===== src/rtl/pilot_gen_param_wifi.sv =====
// Pilot-subcarrier generator: per-symbol pilot values from a base sign
// pattern times the 127-periodic x^7+x^4+1 polarity sequence.
// Optional seed-load port pair is built when PILOT_SEED_LOAD_EN is defined.
//
// Ports:
//   clk, reset (async, active-low), enable (global advance enable)
//   frame_start  : restart polarity sequence at index 0, abort symbol
//   sym_start    : request one symbol of NUM_PILOTS pilots
//   out_ready    : downstream ready
//   valid_out, data_out, pilot_idx, sym_idx, last_out : registered output
//   seed_load, seed_in (PILOT_SEED_LOAD_EN only) : load LFSR seed in IDLE
module pilot_gen_param_wifi #(
    parameter int              DATA_W        = 12,
    parameter int              FRAC_W        = 9,
    parameter int              NUM_PILOTS    = 4,
    parameter logic [15:0]     PILOT_PATTERN = 16'h0008,
    parameter logic [6:0]      POLARITY_INIT = 7'h7F
) (
    input  logic              clk,
    input  logic              reset,
    input  logic              enable,
    input  logic              frame_start,
    input  logic              sym_start,
    input  logic              out_ready,
`ifdef PILOT_SEED_LOAD_EN
    input  logic              seed_load,
    input  logic [6:0]        seed_in,
`endif
    output logic              valid_out,
    output logic [DATA_W-1:0] data_out,
    output logic [3:0]        pilot_idx,
    output logic [6:0]        sym_idx,
    output logic              last_out
);

    typedef enum logic {
        IDLE = 1'b0,
        EMIT = 1'b1
    } state_t;

    localparam logic [DATA_W-1:0] MAG      = DATA_W'(1) << FRAC_W;
    localparam logic [DATA_W-1:0] NEG_MAG  = ~MAG + 1'b1;
    localparam logic [3:0]        LAST_IDX = 4'(NUM_PILOTS - 1);
    localparam logic              ONE_PIL  = (LAST_IDX == 4'd0);

    state_t              state_q, state_d;
    logic [6:0]          lfsr_q, lfsr_d;
    logic [6:0]          sym_q, sym_d;
    logic [3:0]          pidx_q, pidx_d;
    logic                valid_q, valid_d;
    logic                last_q, last_d;
    logic [DATA_W-1:0]   data_q, data_d;

    logic                fb_q;
    logic [6:0]          lfsr_adv;
    logic [6:0]          sym_inc;
    logic [3:0]          pidx_inc;

    // Polarity of a symbol is the feedback bit of the LFSR state it uses.
    function automatic logic [DATA_W-1:0] pilot_val(
        input logic [3:0] idx,
        input logic [6:0] l
    );
        logic neg;
        neg = PILOT_PATTERN[idx] ^ (l[6] ^ l[3]);
        return neg ? NEG_MAG : MAG;
    endfunction

    assign fb_q     = lfsr_q[6] ^ lfsr_q[3];
    assign lfsr_adv = {lfsr_q[5:0], fb_q};
    assign sym_inc  = (sym_q == 7'd126) ? 7'd0 : sym_q + 7'd1;
    assign pidx_inc = pidx_q + 4'd1;

    always_comb begin
        state_d = state_q;
        lfsr_d  = lfsr_q;
        sym_d   = sym_q;
        pidx_d  = pidx_q;
        valid_d = valid_q;
        last_d  = last_q;
        data_d  = data_q;
        if (enable) begin
            if (frame_start) begin
                lfsr_d  = POLARITY_INIT;
                sym_d   = 7'd0;
                pidx_d  = 4'd0;
                state_d = IDLE;
                valid_d = 1'b0;
                last_d  = 1'b0;
            end else begin
                unique case (state_q)
                    IDLE: begin
`ifdef PILOT_SEED_LOAD_EN
                        if (seed_load) begin
                            // An all-zero seed would lock the LFSR.
                            lfsr_d = (seed_in == 7'd0) ? POLARITY_INIT
                                                       : seed_in;
                            sym_d  = 7'd0;
                        end
`endif
                        if (sym_start) begin
                            state_d = EMIT;
                            valid_d = 1'b1;
                            pidx_d  = 4'd0;
                            last_d  = ONE_PIL;
                            data_d  = pilot_val(4'd0, lfsr_d);
                        end
                    end
                    EMIT: begin
                        if (valid_q && out_ready) begin
                            if (last_q) begin
                                lfsr_d = lfsr_adv;
                                sym_d  = sym_inc;
                                pidx_d = 4'd0;
                                if (sym_start) begin
                                    valid_d = 1'b1;
                                    last_d  = ONE_PIL;
                                    data_d  = pilot_val(4'd0, lfsr_adv);
                                end else begin
                                    state_d = IDLE;
                                    valid_d = 1'b0;
                                    last_d  = 1'b0;
                                end
                            end else begin
                                pidx_d = pidx_inc;
                                last_d = (pidx_inc == LAST_IDX);
                                data_d = pilot_val(pidx_inc, lfsr_q);
                            end
                        end
                    end
                    default: begin
                        state_d = IDLE;
                    end
                endcase
            end
        end
    end

    always_ff @(posedge clk or negedge reset) begin
        if (!reset) begin
            state_q <= IDLE;
            lfsr_q  <= POLARITY_INIT;
            sym_q   <= 7'd0;
            pidx_q  <= 4'd0;
            valid_q <= 1'b0;
            last_q  <= 1'b0;
            data_q  <= '0;
        end else begin
            state_q <= state_d;
            lfsr_q  <= lfsr_d;
            sym_q   <= sym_d;
            pidx_q  <= pidx_d;
            valid_q <= valid_d;
            last_q  <= last_d;
            data_q  <= data_d;
        end
    end

    assign valid_out = valid_q;
    assign data_out  = data_q;
    assign pilot_idx = pidx_q;
    assign sym_idx   = sym_q;
    assign last_out  = last_q;

endmodule


===== config.mk =====
export PLATFORM = ihp-sg13g2
export DESIGN_NAME = pilot_gen_param_wifi
export DESIGN_NICKNAME = d
export VERILOG_FILES = /design/src/rtl/pilot_gen_param_wifi.sv
export SDC_FILE = /design/constraint.sdc
export NUM_CORES = 1
export LEC_CHECK = 0
export ABC_AREA = 1
export BUFFER_PORTS_ARGS = -buffer_cell sg13g2_buf_4
export CORE_UTILIZATION = 49
export CTS_CLUSTER_DIAMETER = 100
export DETAILED_ROUTE_END_ITERATION = 12
export GPL_TIMING_DRIVEN = 0
export HOLD_SLACK_MARGIN = 0.15
export PLACE_DENSITY = 0.85
export SYNTH_ARGS = -nofsm -noshare
export SYNTH_HDL_FRONTEND = slang
export SYNTH_SLANG_ARGS = --single-unit

===== constraint.sdc =====
create_clock -name clk -period 0.8 [get_ports clk]
set_input_delay 0.12 -clock clk [delete_from_list [all_inputs] [get_ports clk]]
set_output_delay 0.12 -clock clk [all_outputs]
set_load 0.01 [all_outputs]

==> results of run 1 <==
stage by stage:
step,setup WS (ns),setup TNS [ns]
after global routing,-0.231,-4.31
final,-0.178,-2.78
after floorplan,0.000287,0
after detailed placement,-0.566,-8.69
after global placement,-0.152,-2.41
after CTS,-0.0957,-1.42
state kept, by name, summed over array words and instances, names as in the netlist:
signal and flops:
pilot_idx 4, data_out 2, valid_out 1, sym_idx 7
lfsr_q 7, state_q 1, last_out 1
worst register-to-register path: stages, from the launching register on:
cell and delay, ns:
dfrbpq_2 0.22, inv_4 0.03, buf_2 0.08, buf_8 0.08
nor3_2 0.11, buf_1 0.11, a21oi_2 0.04, nor2_2 0.08
nand3_1 0.08, nand2_1 0.04
cell type report:
cell class | count | area (um^2) | area share, %
repair buffers | 53 | 693 | 21.4
flip-flops and latches | 23 | 1130 | 34.8
clock buffers | 7 | 59.9 | 1.84
inverters | 22 | 138 | 4.25
multi-input cells | 103 | 980 | 30.2
tie cells | 9 | 65.3 | 2.01
plain buffers | 14 | 174 | 5.37
clock inverters | 1 | 5.44 | 0.168
placed cells by master (no fill, tap or decap), drive strengths merged:
master,netlist,final
a21o,2,2
a21oi,14,14
buf,14,71
dfrbpq,23,23
dlygate4sd3,0,3
inv,22,23
nand2,33,33
nand2b,2,2
nand3,15,15
nand3b,1,1
nor2,17,17
nor3,2,2
o21ai,12,12
tielo,1,9
xnor2,5,5
final timing paths:
path / end / depth (start not counted) / start
max: data_out[10] / 9 / state_q
min: sym_idx[5] / 4 / frame_start
max reg2reg: data_out[10] / 9 / state_q
min reg2reg: data_out[9] / 1 / data_out[9]
max in group asynchronous: lfsr_q[6] / 3 / reset
min in group asynchronous: lfsr_q[1] / 2 / reset
cells by family (layout without fill, tap and decap cells):
kind of cell	Yosys count	in the layout
AO/OA/AOI/OAI	28	28
XOR/XNOR	5	5
buffers and inverters	36	97
flip-flops	23	23
other	1	9
AND/OR/NAND/NOR	70	70
routing by layer:
| metal | track usage [%] | vias to the layer above |
|---|---|---|
| Metal5 | 0 | - |
| Metal4 | 0.181 | 0 |
| Metal3 | 8.65 | 34 |
| Metal2 | 16.7 | 487 |
| Metal1 | - | 653 |
what timing repair did:
action                                  in CTS  in global routing
endpoints found under the setup margin      22                 22
resized for setup                           21                  5
endpoints found under the hold margin        2                  0
pin swaps                                    5                  7
hold buffers                                 3                  0
setup buffers                               13                  9
power by group through the flow:
stage	Sequential [mW]	Combinational, mW	Clock [mW]
floorplan	2.18	0.482	0
global placement	2.18	0.856	0
detailed placement	2.18	0.885	0
CTS	2.15	1.02	0.421
global route	2.18	1.20	0.468
finish	2.15	1.10	0.402
==> results.py, run 1 <==
metrics = {
    "critical_path": {
        "crit_buf_inv": 4,
        "worstPathArrival_ns": 1.06,
        "crit_type": "register to register",
        "crit_chain": "inv_4 > buf_2 > buf_8 > nor3_2 > buf_1 > a21oi_2 > nor2_2 > nand3_1 > nand2_1",
        "start_kind": "register",
        "crit_slowest_cell": "dfrbpq_2",
        "cp_data_required_time_ns": 0.89,
        "crit_family": "simple AND/OR/NAND/NOR gates",
        "cp-end-kind": "register",
        "r2r_setup_slack_ns": -0.18,
        "crit_fanout": 3,
        "cpPeakStageDelay_ns": 0.22,
    },
    "timing": {
        "period_needed_ns": 0.978,
        "fin_crit_sh_pct": 122,
        "timing.fmax_mhz": 1020,
        "drv_slew": 0,
        "rsz0062_at_grt": "true",
        "finalSetupViolations": 23,
        "hold_slack_ns": 0.202,
        "drv_fanout": 0,
        "fin_worst_skew_ns": 0.00852,
        "max_slew_margin_pct": 90.7,
        "final_hold_viol_count": 0,
        "fin_ws_ns": -0.178,
        "tightest_slew_ns": 0.234,
    },
    "cells_and_area": {
        "nFillCells": 233,
        "postLayoutCellArea_um2": 3250,
        "fin_util_pct": 69.0,
        "syn2layout_area_growth_pct": 36.9,
        "antennaDiodeCount": 0,
        "fin_cells": 232,
        "layout-drive-gt1-share_pct": 28.9,
        "layout.nets": 237,
    },
    "routing": {
        "dr.first_iter.drc_count": 86,
        "wl_metal4_um": 213,
        "first_pass_iters": 5,
        "vias": 1174,
        "wl_metal3_mm": 1.82,
        "wl_per_cell_um": 19.7,
        "drt-metal2-wl_mm": 2.54,
        "wl_mm": 4.58,
        "dr.max_layer_used": "Metal4",
        "vias_per_cell": 5.06,
        "drt.antenna.violating_nets": 0,
        "drc": 0,
    },
    "clocking": {
        "cts_sinks": 23,
        "cts_tree": "built",
        "cts_root_buf": "buf_2",
        "cts_buffers": 5,
        "ctsHtreeMaxLevel": 2,
        "clkTransAtPathRegs_ns": 0.07,
        "clock_latency_ns": 0.20,
        "clock_path_buffers": 2,
    },
    "floorplan": {
        "fp.dieW_um": 105,
        "initial_utilization_pct": 50.4,
        "rows": 18,
        "die_y_um": 105,
        "fp.coreArea_um2": 4700,
        "taps": 0,
        "die-area_um2": 10900,
        "num_io_pins": 31,
    },
    "yosys": {
        "synth.area.mux_share_pct": 0,
        "yosysTopAreaCellShare_pct": 47.5,
        "synthFlopType": "dfrbpq_1",
        "synthCells": 163,
        "synth.avg_cell_area_um2": 14.5,
        "synth_top_cells_by_area": "dfrbpq_1, nand2_1, nand3_1, nor2_1, o21ai_1",
        "ys_types": 23,
        "ys_seq_area_share_pct": 47.5,
        "yosysTopAreaCell": "dfrbpq_1",
        "yosysMostFrequentCell": "nand2_1",
        "netlist_area_um2": 2370,
        "synthTopCellsByCount": "nand2_1, dfrbpq_1, inv_1, nand3_1, nor2_1",
        "synth_xor_area_share_pct": 3.06,
        "synth_comb_area_leader": "simple AND/OR/NAND/NOR gates",
        "synth-seq-cells": 23,
        "synth_compound_area_share_pct": 12.2,
        "ys_warn_count": 1,
        "yosys.area_share.simple_pct": 24.2,
    },
    "power_and_ir_drop": {
        "p_clk_share_pct": 11.0,
        "intPower_mw": 2.70,
        "p_total_mw": 3.65,
        "p_per_area_nw_per_um2": 1120,
        "vdd_drop_max_mv": 8.43,
        "sequentialPowerShare_pct": 58.9,
        "combPwrFrac_pct": 30.1,
        "switching_share_pct": 26.0,
        "p_sw_mw": 0.949,
        "leakagePower_nw": 116,
    },
    "placed_design": {
        "gp_congestion": 0.501,
        "place_hpwl_mm": 3.03,
        "portBuffers": 21,
        "place_area_um2": 2800,
        "placedCellCount": 199,
    },
    "global_route": {
        "antenna_found_initial": 0,
        "grt_first_pass_wirelength_mm": 7.15,
        "grt_pass1_vias": 1147,
        "grt_usage_pct": 6.10,
        "grt_max_degree": 9,
        "grt-ovfl-total": 0,
    },
    "flow_run": {
        "drv_cap": 0,
    },
    "outcome": {
        "violations": "negative setup slack",
        "status": "finished, violations left",
    },
    "hold_path": {
        "hold_class": "input port to register",
    },
}
Note: power is estimated with default switching activity, not from simulation.
==> run 2, diff against run 1 <==
--- a/config.mk
+++ b/config.mk
@@ -7,12 +7,12 @@
 export LEC_CHECK = 0
 export ABC_AREA = 1
 export BUFFER_PORTS_ARGS = -buffer_cell sg13g2_buf_4
-export CORE_UTILIZATION = 49
+export CORE_UTILIZATION = 59
 export CTS_CLUSTER_DIAMETER = 100
 export DETAILED_ROUTE_END_ITERATION = 12
 export GPL_TIMING_DRIVEN = 0
 export HOLD_SLACK_MARGIN = 0.15
-export PLACE_DENSITY = 0.85
+export PLACE_DENSITY = 0.95
 export SYNTH_ARGS = -nofsm -noshare
 export SYNTH_HDL_FRONTEND = slang
 export SYNTH_SLANG_ARGS = --single-unit
==> constraint.sdc (replaced) <==
create_clock -name clk -period 1.27 [get_ports clk]
set_input_delay 0.1905 -clock clk [delete_from_list [all_inputs] [get_ports clk]]
set_output_delay 0.1905 -clock clk [all_outputs]
set_load 0.01 [all_outputs]
==> run 2 against run 1 <==
Net effect: the run now ends clean; final cell count down 12%; first-iteration DRC count up 2.3%; sequential power down 37%; wire length down 3.1%; utilization up 5.6 points; count of clock-buffer cells in the layout down 2.
==> results.py, run 2 (synthesized netlist as in run 1, its figures left out) <==
metrics = {
    "routing": {
        "vias": 1169,
        "vias_per_cell": 5.70,
        "wl_mm": 4.44,
        "dr.first_iter.drc_count": 88,
        "wl_per_cell_um": 21.6,
        "drt.antenna.violating_nets": 0,
        "first_pass_iters": 4,
        "drc": 0,
    },
    "critical_path": {
        "crit_top_cell": "buf_1",
        "crit_fanout": 8,
        "cp_data_required_time_ns": 1.35,
        "worst-path-stages": 11,
        "crit_chain": "buf_4 > inv_4 > buf_16 > buf_1 > a21oi_2 > nand2_2 > nor2_2 > buf_8 > buf_1 > nand3_1 > o21ai_1",
        "crit_buf_inv": 6,
        "cp-endpoint": "lfsr_q[1]",
        "cp-end-kind": "register",
        "r2r_cells": 8,
        "reg2reg_from": "valid_out",
        "start_kind": "input port",
        "crit_start": "frame_start",
        "cpPeakStageDelay_ns": 0.16,
        "crit_type": "input port to register",
        "crit_family": "buffers and inverters",
        "reg2reg_to": "lfsr_q[1]",
        "r2r_setup_slack_ns": 0.17,
        "crit_slowest_cell": "buf_1",
        "worstPathArrival_ns": 1.25,
    },
    "power_and_ir_drop": {
        "p_sw_mw": 0.559,
        "intPower_mw": 1.60,
        "vdd_drop_max_mv": 17.4,
        "leakagePower_nw": 80.5,
        "p_per_area_nw_per_um2": 760,
        "p_clk_share_pct": 10.6,
        "switching_share_pct": 25.9,
        "p_total_mw": 2.16,
        "combPwrFrac_pct": 26.4,
        "sequentialPowerShare_pct": 63.0,
    },
    "timing": {
        "final_hold_viol_count": 0,
        "tightest_slew_ns": 0.246,
        "rsz0062_at_grt": "false",
        "timing.fmax_mhz": 853,
        "max_slew_margin_pct": 90.2,
        "finalSetupViolations": 0,
        "period_needed_ns": 1.17,
        "totalNegativeSetupSlack_ns": 0,
        "drv_slew": 0,
        "drv_fanout": 0,
        "fin_crit_sh_pct": 92.3,
        "fin_worst_skew_ns": 0.00730,
    },
    "floorplan": {
        "taps": 0,
        "die-area_um2": 9680,
        "fp.coreArea_um2": 3800,
        "rows": 16,
        "die_y_um": 98.4,
        "fp.dieW_um": 98.4,
        "initial_utilization_pct": 62.4,
        "num_io_pins": 31,
    },
    "clocking": {
        "cts_setup_buffers": 0,
        "clock_path_buffers": 2,
        "ctsHtreeMaxLevel": 2,
        "cts_tree": "built",
        "ctsResizeCount": 0,
        "cts_buffers": 5,
        "cts_root_buf": "buf_2",
        "clkTransAtPathRegs_ns": 0.07,
        "hold_buffers": 0,
        "clock_latency_ns": 0.20,
        "cts_sinks": 23,
    },
    "hold_path": {
        "hold_class": "input port to register",
        "hp-start": "enable",
    },
    "global_route": {
        "grt-ovfl-total": 0,
        "grt_first_pass_wirelength_mm": 7.19,
        "antenna_found_initial": 0,
        "grt_usage_pct": 7.06,
        "grt_pass1_vias": 1130,
        "grt_max_degree": 9,
    },
    "cells_and_area": {
        "antennaDiodeCount": 0,
        "fin_cells": 205,
        "nFillCells": 165,
        "layout.nets": 212,
        "layout_commonest_cell": "nand2_1",
        "syn2layout_area_growth_pct": 19.7,
        "final_cell_mix": "nand2_1, dfrbpq_1, buf_4",
        "fin_util_pct": 74.6,
        "layout-drive-gt1-share_pct": 22.0,
    },
    "placed_design": {
        "portBuffers": 21,
        "placedCellCount": 199,
        "gp_congestion": 0.521,
        "place_hpwl_mm": 3.49,
    },
    "outcome": {
        "status": "complete, no violations",
    },
    "flow_run": {
        "drv_cap": 0,
    },
}
-- run 2: worst min-delay path by stage --
stage               depth (start not counted)          end
global route                                3      state_q
floorplan                                   2    lfsr_q[1]
finish                                      3      state_q
CTS                                         3      state_q
global placement                            1  data_out[9]
detailed placement                          2   sym_idx[4]
-- run 2: power by group through the flow --
| stage | registers (mW) | clock network [mW] | logic (mW) |
|---|---|---|---|
| floorplan | 1.37 | 0 | 0.301 |
| global placement | 1.36 | 0 | 0.536 |
| detailed placement | 1.37 | 0 | 0.562 |
| CTS | 1.36 | 0.240 | 0.571 |
| global route | 1.37 | 0.267 | 0.630 |
| finish | 1.36 | 0.229 | 0.569 |
-- run 2: worst min-delay path, delay by kind of cell --
kind | cells | cell delay [ns]
buffers and inverters | 2 | 0.12
AOI/OAI and AO/OA | 1 | 0.07
-- run 2: per-layer routing --
layer,vias up,wire length [um],global-route usage (%)
Metal5,-,0,0
Metal4,0,322,0.311
Metal3,63,1780,9.63
Metal2,508,2340,19.7
Metal1,598,-,-
-- run 2: stage by stage --
stage          setup slack, ns  cell area (um^2)  hold WS (ns)
6_report                0.0973              2840         0.215
5_1_grt                 0.0196              2840         0.212
4_1_cts                 0.0575              2840         0.196
3_5_place_dp            -0.164              2790         0.293
3_3_place_gp             0.280              2730         0.277
2_1_floorplan            0.429              2430         0.271
-- run 2: cell type report --
| cell class | instances | area [um^2] | area share (%) |
|---|---|---|---|
| timing repair buffer | 28 | 357 | 12.6 |
| tie | 9 | 65.3 | 2.30 |
| sequential | 23 | 1130 | 39.7 |
| inverter | 22 | 129 | 4.54 |
| multi-input combinational | 103 | 934 | 32.9 |
| buffer | 14 | 174 | 6.14 |
| clock buffer | 5 | 45.4 | 1.60 |
| clock inverter | 1 | 5.44 | 0.192 |
==> run 3, diff against run 2 <==
--- a/config.mk
+++ b/config.mk
@@ -12,7 +12,7 @@
 export DETAILED_ROUTE_END_ITERATION = 12
 export GPL_TIMING_DRIVEN = 0
 export HOLD_SLACK_MARGIN = 0.15
-export PLACE_DENSITY = 0.95
+export PLACE_DENSITY = 0.94
 export SYNTH_ARGS = -nofsm -noshare
 export SYNTH_HDL_FRONTEND = slang
 export SYNTH_SLANG_ARGS = --single-unit
==> run 3 against run 2 <==
Net effect: combinational power fell by 1%; setup slack improved by 0.030 ns; via count fell by 4.2%; wire length is 6.6% lower; largest cell class unchanged; first-iteration DRC count increased by 17%.
==> results.py, run 3 (synthesized netlist as in run 1, its figures left out) <==
metrics = {
    "outcome": {
        "status": "complete, no violations",
    },
    "clocking": {
        "clock_path_buffers": 2,
        "clock_latency_ns": 0.20,
        "cts_buffers": 5,
        "hold_buffers": 0,
        "cts_tree": "built",
        "cts_sinks": 23,
        "ctsResizeCount": 0,
        "cts_root_buf": "buf_2",
        "cts_setup_buffers": 0,
        "ctsHtreeMaxLevel": 2,
        "clkTransAtPathRegs_ns": 0.07,
    },
    "floorplan": {
        "fp.coreArea_um2": 3800,
        "num_io_pins": 31,
        "fp.dieW_um": 98.4,
        "die-area_um2": 9680,
        "initial_utilization_pct": 62.4,
        "taps": 0,
        "rows": 16,
        "die_y_um": 98.4,
    },
    "hold_path": {
        "hold_class": "input port to register",
    },
    "routing": {
        "drt.antenna.violating_nets": 0,
        "wl_metal4_um": 177,
        "wl_mm": 4.14,
        "vias": 1120,
        "dr.first_iter.drc_count": 103,
        "wl_metal3_mm": 1.72,
        "first_pass_iters": 4,
        "vias_per_cell": 5.46,
        "wl_per_cell_um": 20.2,
        "drt-metal2-wl_mm": 2.24,
        "drc": 0,
    },
    "timing": {
        "drv_slew": 0,
        "finalSetupViolations": 0,
        "rsz0062_at_grt": "false",
        "fin_crit_sh_pct": 90.0,
        "final_hold_viol_count": 0,
        "drv_fanout": 0,
        "hold_slack_ns": 0.214,
        "tightest_slew_ns": 0.246,
        "period_needed_ns": 1.14,
        "max_slew_margin_pct": 90.2,
        "timing.fmax_mhz": 875,
        "fin_worst_skew_ns": 0.00783,
    },
    "critical_path": {
        "cpPeakStageDelay_ns": 0.15,
        "start_kind": "input port",
        "cp-end-kind": "register",
        "worstPathArrival_ns": 1.21,
        "crit_slowest_cell": "buf_1",
        "crit_top_cell": "buf_1",
        "crit_type": "input port to register",
        "crit_chain": "buf_4 > inv_4 > buf_16 > buf_1 > a21oi_2 > nand2_2 > nor2_2 > buf_8 > buf_1 > nand3_1 > o21ai_1",
        "crit_fanout": 8,
        "cp_data_required_time_ns": 1.34,
    },
    "cells_and_area": {
        "final_cell_mix": "nand2_1, dfrbpq_1, buf_4",
        "postLayoutCellArea_um2": 2840,
        "antennaDiodeCount": 0,
        "layout_commonest_cell": "nand2_1",
        "layout-drive-gt1-share_pct": 22.0,
        "syn2layout_area_growth_pct": 19.7,
        "layout.nets": 212,
        "nFillCells": 190,
    },
    "global_route": {
        "grt_max_degree": 9,
        "grt-ovfl-total": 0,
        "antenna_found_initial": 0,
        "grt_usage_pct": 6.55,
        "grt_first_pass_wirelength_mm": 6.73,
        "grt_pass1_vias": 1126,
    },
    "placed_design": {
        "place_area_um2": 2790,
        "portBuffers": 21,
        "place_hpwl_mm": 3.30,
        "gp_congestion": 0.545,
    },
    "power_and_ir_drop": {
        "vdd_drop_max_mv": 5.93,
        "p_per_area_nw_per_um2": 754,
        "leakagePower_nw": 76.1,
    },
    "flow_run": {
        "drv_cap": 0,
    },
}
==> run 3: cell counts in the layout (fill, tap and decap cells not counted) <==
No cell type changed its count.
==> run 3: metal layers <==
layer   global-route usage (%)  vias to the layer above  part of all wire, %
Metal3                    9.55                       33                   42
Metal2                    17.7                      488                   54
Metal4                       0                        0                  4.3
Metal1                       -                      599                    -
Metal5                       0                        -                    0
==> run 3: final timing paths <==
path / startpoint / endpoint / slack, ns / cells after the start
max: frame_start / lfsr_q[1] / 0.13 / 11
min: enable / state_q / 0.21 / 3
max reg2reg: valid_out / lfsr_q[1] / 0.17 / 8
min reg2reg: data_out[9] / data_out[9] / 0.31 / 1
max in group asynchronous: reset / sym_idx[3] / 0.68 / 3
min in group asynchronous: reset / valid_out / 0.27 / 2
==> run 3: stage by stage <==
stage	std cells	worst slack (ns)	power (mW)	setup TNS [ns]	utilization [%]
final	205	0.127	2.14	0	74.6
after floorplan	171	0.429	1.67	0	-
after global placement	192	0.284	1.90	0	71.9
after CTS	205	0.0672	2.15	0	74.6
after global routing	205	0.0667	2.25	0	74.6
after detailed placement	199	-0.154	1.93	-1.13	73.2
==> run 3: layout make-up <==
class,count,area (um^2),area share [%]
Clock buffer,5,45.4,1.60
Sequential cell,23,1130,39.7
Buffer,14,174,6.14
Multi-Input combinational cell,103,934,32.9
Timing Repair Buffer,28,357,12.6
Clock inverter,1,5.44,0.192
Tie cell,9,65.3,2.30
Inverter,22,129,4.54
==> run 3: power breakdown <==
group	internal, mW	switching [mW]
clock	0.0811	0.146
combinational	0.280	0.282
sequential	1.24	0.114
total	1.60	0.542
==> run 3: critical path: cells and delay by family <==
kind,cells,cell delay (ns)
AND/OR/NAND/NOR,3,0.27
buffers and inverters,6,0.59
AO/OA/AOI/OAI,2,0.15
